$ cat config.mk
export PLATFORM = ihp-sg13g2
export DESIGN_NAME = udi_spect_peak
export DESIGN_NICKNAME = d
export VERILOG_FILES = /design/src/rtl/udi_spect_peak.sv
export SDC_FILE = /design/constraint.sdc
export NUM_CORES = 1
export LEC_CHECK = 0
export BUFFER_PORTS_ARGS = -buffer_cell sg13g2_buf_4
export CORE_AREA = 20 20 515 518
export DETAILED_ROUTE_END_ITERATION = 10
export DIE_AREA = 0 0 535 538
export GPL_ROUTABILITY_DRIVEN = 0
export SETUP_SLACK_MARGIN = 0.02
export SLEW_MARGIN = 20
export SYNTH_ARGS = -nofsm -noshare
export SYNTH_HDL_FRONTEND = slang
export SYNTH_SLANG_ARGS = --single-unit
$ cat constraint.sdc
create_clock -name gclk -period 3.1 [get_ports gclk]
set_input_delay 0.465 -clock gclk [delete_from_list [all_inputs] [get_ports gclk]]
set_output_delay 0.465 -clock gclk [all_outputs]
set_load 0.005 [all_outputs]
$ cat src/rtl/udi_spect_peak.sv
// udi_spect_peak: integrates 2^K frames of spectral power bins, then scans the
// averaged bins for the peak value/index and the count of bins above threshold.
module udi_spect_peak #(
  parameter int NBINS     = 16,
  parameter int LOG_NBINS = 4,
  parameter int ACCW      = 35
) (
  input  logic                 gclk,
  input  logic                 greset,
  input  logic                 in_valid,
  input  logic                 in_sof,
  input  logic [31:0]          in_pwr,
  output logic                 in_ready,
  input  logic [1:0]           cfg_avg_log2,
  input  logic [31:0]          in_thr,
  output logic                 out_valid,
  output logic [31:0]          out_peak_pwr,
  output logic [LOG_NBINS-1:0] out_peak_idx,
  output logic [LOG_NBINS:0]   out_hit_cnt,
  output logic                 out_err
);

  localparam int DATA_W = 32;
  localparam int HIT_W  = LOG_NBINS + 1;
  localparam logic [LOG_NBINS-1:0] LAST_BIN = LOG_NBINS'(NBINS - 1);

  typedef enum logic [1:0] {IDLE, ACC, SCAN, DONE} state_t;

  // Averaging is a truncating right shift of the integrated power.
  function automatic logic [DATA_W-1:0] avg_trunc(input logic [ACCW-1:0] a,
                                                  input logic [1:0] sh);
    return DATA_W'(a >> sh);
  endfunction

  state_t                state, nxt_state;
  logic [LOG_NBINS-1:0]  bin_cnt;
  logic [2:0]            frame_cnt;
  logic [1:0]            avg_log2_r;
  logic [LOG_NBINS-1:0]  scan_idx;
  logic [ACCW-1:0]       acc [NBINS];

  logic [DATA_W-1:0]     thr_r;
  logic [DATA_W-1:0]     peak;
  logic [LOG_NBINS-1:0]  pk_idx;
  logic [HIT_W-1:0]      hit;

  logic                  accept, start, acc_wr, err, frame_last, scan_done;
  logic [2:0]            frames_m1;
  logic [ACCW-1:0]       pwr_ext;
  logic [DATA_W-1:0]     avg_s;
  logic [DATA_W-1:0]     peak_nxt;
  logic [LOG_NBINS-1:0]  idx_nxt;
  logic [HIT_W-1:0]      hit_nxt;

  assign in_ready   = (state == IDLE) || (state == ACC);
  assign accept     = in_valid && in_ready;
  assign pwr_ext    = ACCW'(in_pwr);
  assign frames_m1  = ~(3'b111 << avg_log2_r);
  assign frame_last = (bin_cnt == LAST_BIN) && (frame_cnt == frames_m1);
  assign scan_done  = (state == SCAN) && (scan_idx == LAST_BIN);

  // Scan datapath: fold the current averaged bin into the running peak/hit
  assign avg_s    = avg_trunc(acc[scan_idx], avg_log2_r);
  assign peak_nxt = (avg_s > peak) ? avg_s : peak;
  assign idx_nxt  = (avg_s > peak) ? scan_idx : pk_idx;
  assign hit_nxt  = hit + HIT_W'(avg_s > thr_r);

  // Next-state and per-sample control decode
  always_comb begin
    nxt_state = state;
    start     = 1'b0;
    acc_wr    = 1'b0;
    err       = 1'b0;
    case (state)
      IDLE: begin
        if (accept && in_sof) begin
          start     = 1'b1;
          nxt_state = ACC;
        end
      end
      ACC: begin
        if (accept) begin
          if (in_sof && (bin_cnt != '0)) begin
            err       = 1'b1;
            start     = 1'b1;
            nxt_state = ACC;
          end else if (!in_sof && (bin_cnt == '0)) begin
            err       = 1'b1;
            nxt_state = IDLE;
          end else begin
            acc_wr = 1'b1;
            if (frame_last) nxt_state = SCAN;
          end
        end
      end
      SCAN: begin
        if (scan_idx == LAST_BIN) nxt_state = DONE;
      end
      DONE: nxt_state = IDLE;
      default: nxt_state = IDLE;
    endcase
  end

  // Control state: FSM, counters, latched config and result registers
  always_ff @(posedge gclk or posedge greset) begin
    if (greset) begin
      state        <= IDLE;
      bin_cnt      <= '0;
      frame_cnt    <= '0;
      avg_log2_r   <= '0;
      scan_idx     <= '0;
      out_valid    <= 1'b0;
      out_err      <= 1'b0;
      out_peak_pwr <= '0;
      out_peak_idx <= '0;
      out_hit_cnt  <= '0;
    end else begin
      state   <= nxt_state;
      out_err <= err;
      if (start) begin
        bin_cnt    <= LOG_NBINS'(1);
        frame_cnt  <= '0;
        avg_log2_r <= cfg_avg_log2;
      end else if (acc_wr) begin
        bin_cnt <= bin_cnt + LOG_NBINS'(1);
        if (bin_cnt == LAST_BIN) frame_cnt <= frame_cnt + 3'd1;
      end else if (err) begin
        bin_cnt   <= '0;
        frame_cnt <= '0;
      end
      scan_idx  <= (state == SCAN) ? scan_idx + LOG_NBINS'(1) : '0;
      // Result is registered on the last scan step so it is visible in DONE
      out_valid <= scan_done;
      if (scan_done) begin
        out_peak_pwr <= peak_nxt;
        out_peak_idx <= idx_nxt;
        out_hit_cnt  <= hit_nxt;
      end
    end
  end

  // Datapath: accumulator writes and scan working registers (no reset needed)
  always_ff @(posedge gclk) begin
    if (start) begin
      acc[0] <= pwr_ext;
    end else if (acc_wr) begin
      acc[bin_cnt] <= (frame_cnt == 3'd0) ? pwr_ext : acc[bin_cnt] + pwr_ext;
    end
    if ((state == ACC) && (nxt_state == SCAN)) begin
      thr_r  <= in_thr;
      peak   <= '0;
      pk_idx <= '0;
      hit    <= '0;
    end else if (state == SCAN) begin
      peak   <= peak_nxt;
      pk_idx <= idx_nxt;
      hit    <= hit_nxt;
    end
  end

endmodule

### Yosys cells after proc, flatten, opt, wreduce, memory -nomap -nowiden

Memory sizes are Yosys's and may differ from the RTL's.
Index checks and enable logic that the tools add are counted.

* equality and inequality tests: 8
* bitwise logic cells: 1
* reductions and logical operators: 16
* magnitude comparators: 2
* multiplexer cells: 38
* $add $sub $neg: 5
* shift-type cells: 2

Operators with widths (count)
* $mux W35: 2
* $gt A32 B32 Y1: 2
* $add A35 B32 Y35: 1
* $reduce_or A35 Y1: 1
* $shr A35 B2 Y32: 1
* $mux W32: 1
* $mux W4: 6
* $mux W1: 17
* $mux W2: 6
* $mux W3: 4
* $add A4 B1 Y4 const B: 2
* $eq A4 B4 Y1 const B: 2
* $pmux W2 S4: 1
* $logic_and A1 B1 Y1: 7
* $eq A2 B2 Y1 const B: 3
* $add A5 B1 Y5: 1
* $logic_not A4 Y1: 1
* $reduce_bool A4 Y1: 1
* $add A3 B1 Y3 const B: 1
* $eq A3 B3 Y1: 1
* $logic_not A3 Y1: 1
* $ne A3 B2 Y1 const B: 1
* $not A3 Y3: 1
* $reduce_bool A3 Y1: 1
* 7 further kinds: 7

* word-level logic and storage cells: 87
* memory bits (writable): 560
* output and inout port bits: 44
* memories: 1
* bits in registers: 131

Memories
* acc: depth 16, bits a word 35, rd ports 2, clocked after Yosys merged registers in 0, wr ports 1, line 40 `logic [ACCW-1:0] acc [NBINS];`

### Longest topological paths before layout

Gate-level depths: netlist (run 1).

* depth after elaboration: 11
* gate-level depth with buffers: 25
* gate-level depth less buffers: 16

### Least setup slack after synthesis (run 1)

OpenSTA, ideal clock, no wires.

* path type: reg-to-reg
* start: register bin_cnt[1]
* end: memory acc[10][33]
* setup slack: 27 ps
* setup time: 131 ps
* data required time: 2969 ps
* cell stages (with the launch flop): 24
* arrival time: 2942 ps
* path buffers: 8
* period minus slack after synthesis: 3073 ps
* cells stage by stage: dfrbpq_1 > buf_16 > buf_4 > buf_4 > buf_8 > mux4_1 > mux4_1 > and2_1 > a221oi_1 > nand4_1 > a21o_2 > a221oi_1 > a21o_2 > buf_8 > nand3_1 > and4_1 > buf_4 > or4_1 > o21ai_1 > a21oi_2 > xnor2_1 > buf_4 > buf_16 > o21ai_1

* word-level cells in the longest chain between the ends: 11

RTL lines
* start: declaration: line 36 `logic [LOG_NBINS-1:0] bin_cnt;`
* start signal: assignment: line 125 `bin_cnt <= bin_cnt + LOG_NBINS'(1);`
* parallel branches: the longest is 11 deep, another holds $mem_v2 Z16 W35
* end: declaration: line 40

Several ways; the timed one is not identified.

### Final worst setup path (run 1)

* start: register bin_cnt[1]
* end: memory acc[8][34]

Same word-level chain as after synthesis.

==> metrics.md, run 1 <==
| Metric | Value |
|---|---|
| Outcome | `finished, violations left` |
| Failing checks | `fanout limit, setup timing` |
| Post-Route WL | `171000 um` |
| Starting Density | `29.9%` |
| Cell Chain, Critical Path | `buf_1, buf_8, buf_4, buf_4, mux4_1, nor2b_1, a21oi_1, o21ai_1, a221oi_1, nand3_1, a221oi_1, buf_2, a21o_2, and3_2, nor3_2, or4_1, o21ai_1, buf_2, a21oi_2, xnor2_1, buf_4, o21ai_1` |
| Remaining antenna violation count | `0` |
| Clock tree root driver cell | `buf_16` |
| Tap cell instance count | `0` |
| Worst Skew | `approximately 0.011 ns` |
| Pre-CTS setup slack | `-0.590 ns` |
| Worst r2r src | `bin_cnt[1]$_DFFE_PP0P_` |
| GRT Total Usage | `7.43%` |
| Deepest clock path buffer count | `3` |
| Max-fanout violation count | `1` |
| Core Rows | `around 130` |
| Final setup violation count | `about 260` |
| Setup ws final | `-0.397 ns` |
| Largest stage delay on the critical path | `0.31 ns` |
| Commonest non-fill, non-tap cell in the layout | `dfrbpq_1` |
| Top_reg_cell synth | `dfrbpq_1` |
| HPWL Detailed | `133000 um` |
| Share of cells above drive strength 1 | `approximately 12%` |
| Worst EP required | `about 3.3 ns` |
| Grt peak-use layer | `Metal2` |
| CP Buf/Inv Count | `7` |
| Worst R2R Path Depth | `22` |
| Kind of end point of the critical path | `register` |
| DIE AREA | `288000 um2` |
| #FFs+latches synth | `between 600 and 700` |
| Synthesized cell area | `roughly 73000 um2` |
| Period utilisation layout | `113%` |
| Residual DRC | `0` |
| CP Max Fanout | `8` |
| Family with the most delay on the worst path | `compound AO/OA/AOI/OAI gates` |
| Top-level I/O count | `around 110` |
| Worst reg-to-reg setup slack | `-0.40 ns` |
| Syn Area/Cell | `19.1 um2` |
| Worst skew pair latency | `between 0.3 and 0.4 ns` |
| Metal3 Use GR | `between 10 and 15%` |
| Metal2 Usage GRT | `roughly 17%` |
| CTS Sinks | `691` |
| Critical path arrival | `between 3 and 4 ns` |
| Post-Syn Instances | `approximately 3800` |
| Cell variety after synth | `40` |
| Metal4 Use GR | `less than 1%` |
| Unrepaired setup endpoints after global routing | `yes` |
| Filler cells | `around 15000` |
| Max H-tree Level | `4` |
| Synth Warn # | `1` |
| Antenna cells | `0` |
| Largest net degree at the start of global routing | `17` |
| Pre-Repair DR Iteration Count | `5` |
| Nets | `5191` |
| Die height | `538 um` |
| Hold path start | `cfg_avg_log2[1]` |
| Vias in the first global route | `32447` |
| Post-Layout Cell Count | `approximately 5100` |
| Vias | `about 32000` |
| WHS Path Cells | `3` |
| Nature of the critical path startpoint | `register` |
| Port bufs | `between 100 and 150` |
| Hold WC Path Type | `in2reg` |
| Initial antenna violation count | `0` |
| Worst slew pin tran | `roughly 0.46 ns` |
| Min cycle time layout | `roughly 3.5 ns` |
| Die X | `about 540 um` |
| Fin. max-slew vios | `0` |
| Slowest-stage cell, CP | `a221oi_1` |
| WL/cell | `around 33 um` |
| DRT iter0 DRCs | `1842` |
| Final hold vios | `0` |
| Crit path kind | `reg2reg` |
| Gr ovfl total | `0` |
| Max Cap Viol | `0` |
| Core area | `around 240000 um2` |
| DP Cell Count | `4914` |
| Clock tree from TritonCTS | `done` |
| Worst slew margin | `81.5%` |
| TritonCTS Buffers | `~100` |
| Hold endpoint | `avg_log2_r[1]$_DFFE_PP0P_` |
| Leak | `around 10000 nW` |
| Leading cell types in the layout, fill and taps excluded | `dfrbpq_1 (686), o21ai_1 (674), nand2_1 (652)` |
| Peak supply drop | `roughly 13 mV` |
| Post-synthesis sequential area ratio | `between 40% and 50%` |
| Routed vias/inst | `6.27` |
| Power Density | `359 nW/um2` |
| R2R Path End | `acc[8][34]$_DFFE_PP_` |
| Area Overhead vs Synth | `24.1%` |
| Clk pin slew, worst setup/hold paths | `approximately 0.030 ns` |
| FMAX | `approximately 290 MHz` |
| First-pass GRT wire length | `250000 um` |
==> Yosys cell counts, types with 29 or more instances <==
master    instances  area, um2
dfrbpq_1        691      33900
o21ai_1         674       6110
nand2_1         659       4780
mux4_1          326      12400
buf_1           318       2310
mux2_1          186       3370
nor2_1          110        798
inv_1            89        484
nand3_1          86        780
xnor2_1          86       1250
a21oi_1          83        753
buf_2            80        726
and2_1           55        499
buf_4            38        552
nand2b_1         38        345
a22oi_1          33        358
nor2b_1          33        299
a221oi_1         29        421
==> repair_timing <==
item,CTS,global route
setup buffers,65,60
pin swaps,121,137
hold buffers,0,0
resized for setup,89,141
setup endpoints to repair,319,444
==> kinds of logic (layout without fill, tap and decap cells) <==
logic type | count (synthesis) | count (layout) | share of synthesized area [%]
muxes | 512 | 512 | 21.6
DFF | 691 | 691 | 46.3
xor gates and xnor gates | 112 | 112 | 2.22
buffers and inverters | 561 | 1239 | 6.89
other | 1 | 633 | 0.00993
AOI/OAI and AO/OA | 844 | 844 | 10.9
and+or+nand+nor | 1098 | 1098 | 12.1
==> tightest hold or removal path: cells and delay by family <==
family                 cells  cell delay [ns]
AND/OR/NAND/NOR            1             0.03
AO/OA/AOI/OAI              1             0.04
buffers and inverters      1             0.06
==> report_power, final <==
| group | switching [mW] | internal [mW] |
|---|---|---|
| clock network | 2.80 | 5.33 |
| logic | 4.44 | 5.27 |
| registers | 0.744 | 14.0 |
| total | 7.98 | 24.6 |
==> through the flow <==
stage                     utilization [%]  hold slack (ns)  TNS [ns]  power, mW  area (um2)
after floorplan                         -            0.267         0       21.3       77700
after global placement               33.9            0.277    -69.73       23.6       83000
after detailed placement             33.9            0.284    -94.54       23.8       83000
after CTS                            36.5            0.234    -51.58       32.2       89300
after global routing                 37.0            0.232   -121.25       33.8       90700
final                                37.0            0.288    -55.17       32.6       90700
==> metal layers <==
layer / vias to the layer above / wire length [um]
Metal5: - / 22
Metal2: 15010 / 86100
Metal4: 6 / 5830
Metal1: 16390 / -
Metal3: 743 / 79400
==> sequential cells by signal (all words and copies together) (netlist names) <==
signal and cells:
acc 560, out_peak_pwr 32, peak 32, thr_r 32
hit 5, out_hit_cnt 5, bin_cnt 4, out_peak_idx 4
pk_idx 4, scan_idx 4, frame_cnt 3, avg_log2_r 2
state 2, out_err 1, out_valid 1
==> worst max path at each step <==
stage / start / endpoint / slack, ns / depth (start not counted)
floorplan: bin_cnt[1]$_DFFE_PP0P_ / acc[10][33]$_DFFE_PP_ / 0.03 / 23
global placement: bin_cnt[1]$_DFFE_PP0P_ / acc[0][34]$_DFFE_PP_ / -0.57 / 20
detailed placement: bin_cnt[1]$_DFFE_PP0P_ / acc[8][34]$_DFFE_PP_ / -0.59 / 20
CTS: bin_cnt[1]$_DFFE_PP0P_ / acc[8][34]$_DFFE_PP_ / -0.37 / 21
global route: bin_cnt[0]$_DFFE_PP0P_ / acc[0][34]$_DFFE_PP_ / -0.64 / 24
finish: bin_cnt[1]$_DFFE_PP0P_ / acc[8][34]$_DFFE_PP_ / -0.40 / 22
==> layout make-up <==
class	instances	area (um2)	share of cell area, %
multi-input combinational	2566	34600	38.1
sequential	691	33900	37.3
timing repair buffer	1034	12000	13.2
clock buffer	114	5170	5.70
tie	633	4590	5.06
inverter	91	501	0.552
Power figures use the tool's default switching activity.
==> run 2: changes to the inputs <==
Settings changed: CORE_AREA 20 20 515 518 to 20 20 386 389, CTS_CLUSTER_SIZE from default to 7, DIE_AREA 0 0 535 538 to 0 0 406 409, PLACE_DENSITY from default to 0.77.
==> metrics.md, run 2 (synthesized netlist as in run 1, its figures left out) <==
| Metric | Value |
|---|---|
| Largest net degree at the start of global routing | `17 (unchanged)` |
| Max-fanout violation count | `1 (unchanged)` |
| Clock tree from TritonCTS | `done` |
| DIE AREA | `166000 um2 (-42%)` |
| Most flop-heavy register | `acc` |
| CP Max Fanout | `8 (unchanged)` |
| Metal2 wire length | `88400 um (+2.7%)` |
| GRT Total Usage | `13.0% (+5.6 points)` |
| Core Rows | `96 (-27%)` |
| Worst Skew | `0.00996 ns (-0.000808 ns)` |
| Port bufs | `113 (unchanged)` |
| Clk pin slew, worst setup/hold paths | `0.03 ns (about the same)` |
| Nets | `5267 (+1.5%)` |
| WL Metal4 | `14300 um (+140%)` |
| Cell repeated most along the worst path | `buf_1` |
| Residual DRC | `0 (unchanged)` |
| DRT iter0 DRCs | `2506 (+36%)` |
| TritonCTS Buffers | `116 (+12%)` |
| Gr ovfl total | `0 (unchanged)` |
| Commonest non-fill, non-tap cell in the layout | `dfrbpq_1` |
| Leak | `3340 nW (-67%)` |
| Core area | `133000 um2 (-46%)` |
| Max H-tree Level | `4 (unchanged)` |
| Share of cells above drive strength 1 | `13.0% (+0.56 points)` |
| Hold WC Path Type | `in2reg` |
| Unrepaired setup endpoints after global routing | `yes` |
| Worst slew pin tran | `0.498 ns (+0.0328 ns)` |
| Antenna cells | `0 (unchanged)` |
| Worst EP required | `3.32 ns (about the same)` |
| First-pass GRT wire length | `253000 um (+0.97%)` |
| Tap cell instance count | `0 (unchanged)` |
| Worst skew pair latency | `0.36 ns (about the same)` |
| Final Cell Area | `92200 um2 (+1.7%)` |
| Clock tree root driver cell | `buf_16` |
| Starting Density | `55.1% (+25 points)` |
| WL/cell | `33.7 um (+1.0%)` |
| Vias | `34538 (+7.4%)` |
| Routed wl Metal3 | `72800 um (-8.2%)` |
| Sum Neg Setup Slack | `-114.42 ns (-59.25 ns)` |
| HPWL Detailed | `129000 um (-3.4%)` |
| Leading cell types in the layout, fill and taps excluded | `dfrbpq_1 (688), o21ai_1 (674), nand2_1 (651)` |
| Worst slew margin | `80.2% (-1.3 points)` |
| Setup ws final | `-0.628 ns (-0.231 ns)` |
| Max FFs per register | `560 (unchanged)` |
| Crit path kind | `reg2reg` |
| Final hold vios | `0 (unchanged)` |
| Peak supply drop | `12.8 mV (+0.62%)` |
| Max Cap Viol | `0 (unchanged)` |
| Nature of the critical path startpoint | `register` |
| Power Density | `369 nW/um2 (+2.6%)` |
| Die height | `409 um (-24%)` |
| Outcome | `finished, violations left` |
| Deepest clock path buffer count | `3 (unchanged)` |
| Hold buffer count at CTS | `0 (unchanged)` |
| Filler cells | `5439 (-64%)` |
| Slowest-stage cell, CP | `a221oi_1` |
| Top-level I/O count | `114 (unchanged)` |
| Final setup violation count | `378 (+48%)` |
| Critical path arrival | `3.95 ns (+0.23 ns)` |
| Area Overhead vs Synth | `26.1%` |
| Min cycle time layout | `3.73 ns (+0.231 ns)` |
| Failing checks | `fanout limit, setup timing` |
| Routed vias/inst | `6.63 (+5.8%)` |
| Largest stage delay on the critical path | `0.23 ns (-0.08 ns)` |
| Post-Route WL | `176000 um (+2.6%)` |
| Initial antenna violation count | `0 (unchanged)` |
| DP Area | `83000 um2 (about the same)` |
| CTS Sinks | `691 (unchanged)` |
| Die X | `406 um (-24%)` |
| Top routing layer in use | `Metal5` |
| Fin. max-slew vios | `0 (unchanged)` |
| Kind of end point of the critical path | `register` |
| Pre-Repair DR Iteration Count | `5 (unchanged)` |
| Period utilisation layout | `120% (+7.4 points)` |
| FMAX | `268 MHz (-6.2%)` |
| Vias in the first global route | `32913 (+1.4%)` |
| Remaining antenna violation count | `0 (unchanged)` |
==> run 2: cell count changes in the layout (fill, tap and decap cells not counted), sizes merged <==
cell,change
buf,+79
inv,+1
==> run 2: power breakdown <==
group	switching [mW]	internal (mW)
logic	4.80	5.47
clock network	2.92	6.03
registers	0.769	14.0
==> run 2: worst max-delay path, delay by kind of cell, from the launching register on <==
family,cells,cell delay (ns)
buffers and inverters,25,2.11
AND/OR/NAND/NOR,4,0.44
AO/OA/AOI/OAI,3,0.38
XOR/XNOR,2,0.31
flip-flops,1,0.20
multiplexers,1,0.14
==> run 2: final timing paths <==
check	from	end	slack [ns]	cells past startpoint
max	bin_cnt[2]$_DFFE_PP0P_	acc[0][3]$_DFFE_PP_	-0.63	35
min	cfg_avg_log2[1]	avg_log2_r[1]$_DFFE_PP0P_	0.28	3
max reg2reg	bin_cnt[2]$_DFFE_PP0P_	acc[0][3]$_DFFE_PP_	-0.63	35
min reg2reg	out_hit_cnt[2]$_DFFE_PP0P_	out_hit_cnt[2]$_DFFE_PP0P_	0.29	2
max in group asynchronous	greset	out_peak_pwr[17]$_DFFE_PP0P_	1.86	5
min in group asynchronous	greset	out_hit_cnt[2]$_DFFE_PP0P_	0.49	2
==> run 2: timing repair <==
item                       CTS  global route
setup buffers              110            78
gates resized for setup    157           120
gates cloned                 0             0
setup endpoints to repair  323           487
pin swaps                  158           132
==> run 2: layer usage <==
metal   GRT usage [%]  vias to the layer above
Metal5              0                        -
Metal1              -                    16536
Metal4          0.969                       18
Metal2           32.9                    16207
Metal3           19.7                     1777
==> run 2: cell type report <==
type,instances,area [um2],share of cell area [%]
multi-input cells,2566,34600,37.5
flip-flops and latches,691,33900,36.7
repair buffers,1098,12800,13.9
clock buffers,129,5850,6.35
tie cells,633,4590,4.98
inverters,91,499,0.541
clock inverters,1,7.26,0.00787
==> run 2: metrics by stage <==
stage	setup slack, ns	hold slack, ns	util, %	cells	power (mW)
final	-0.628	0.276	69.5	5209	34.0
after floorplan	0.0271	0.267	-	4451	21.3
after detailed placement	-0.517	0.281	62.6	4916	23.8
after global routing	-0.802	0.222	69.5	5209	35.1
after CTS	-0.387	0.204	68.4	5155	33.4
after global placement	-0.385	0.275	62.6	4914	23.5
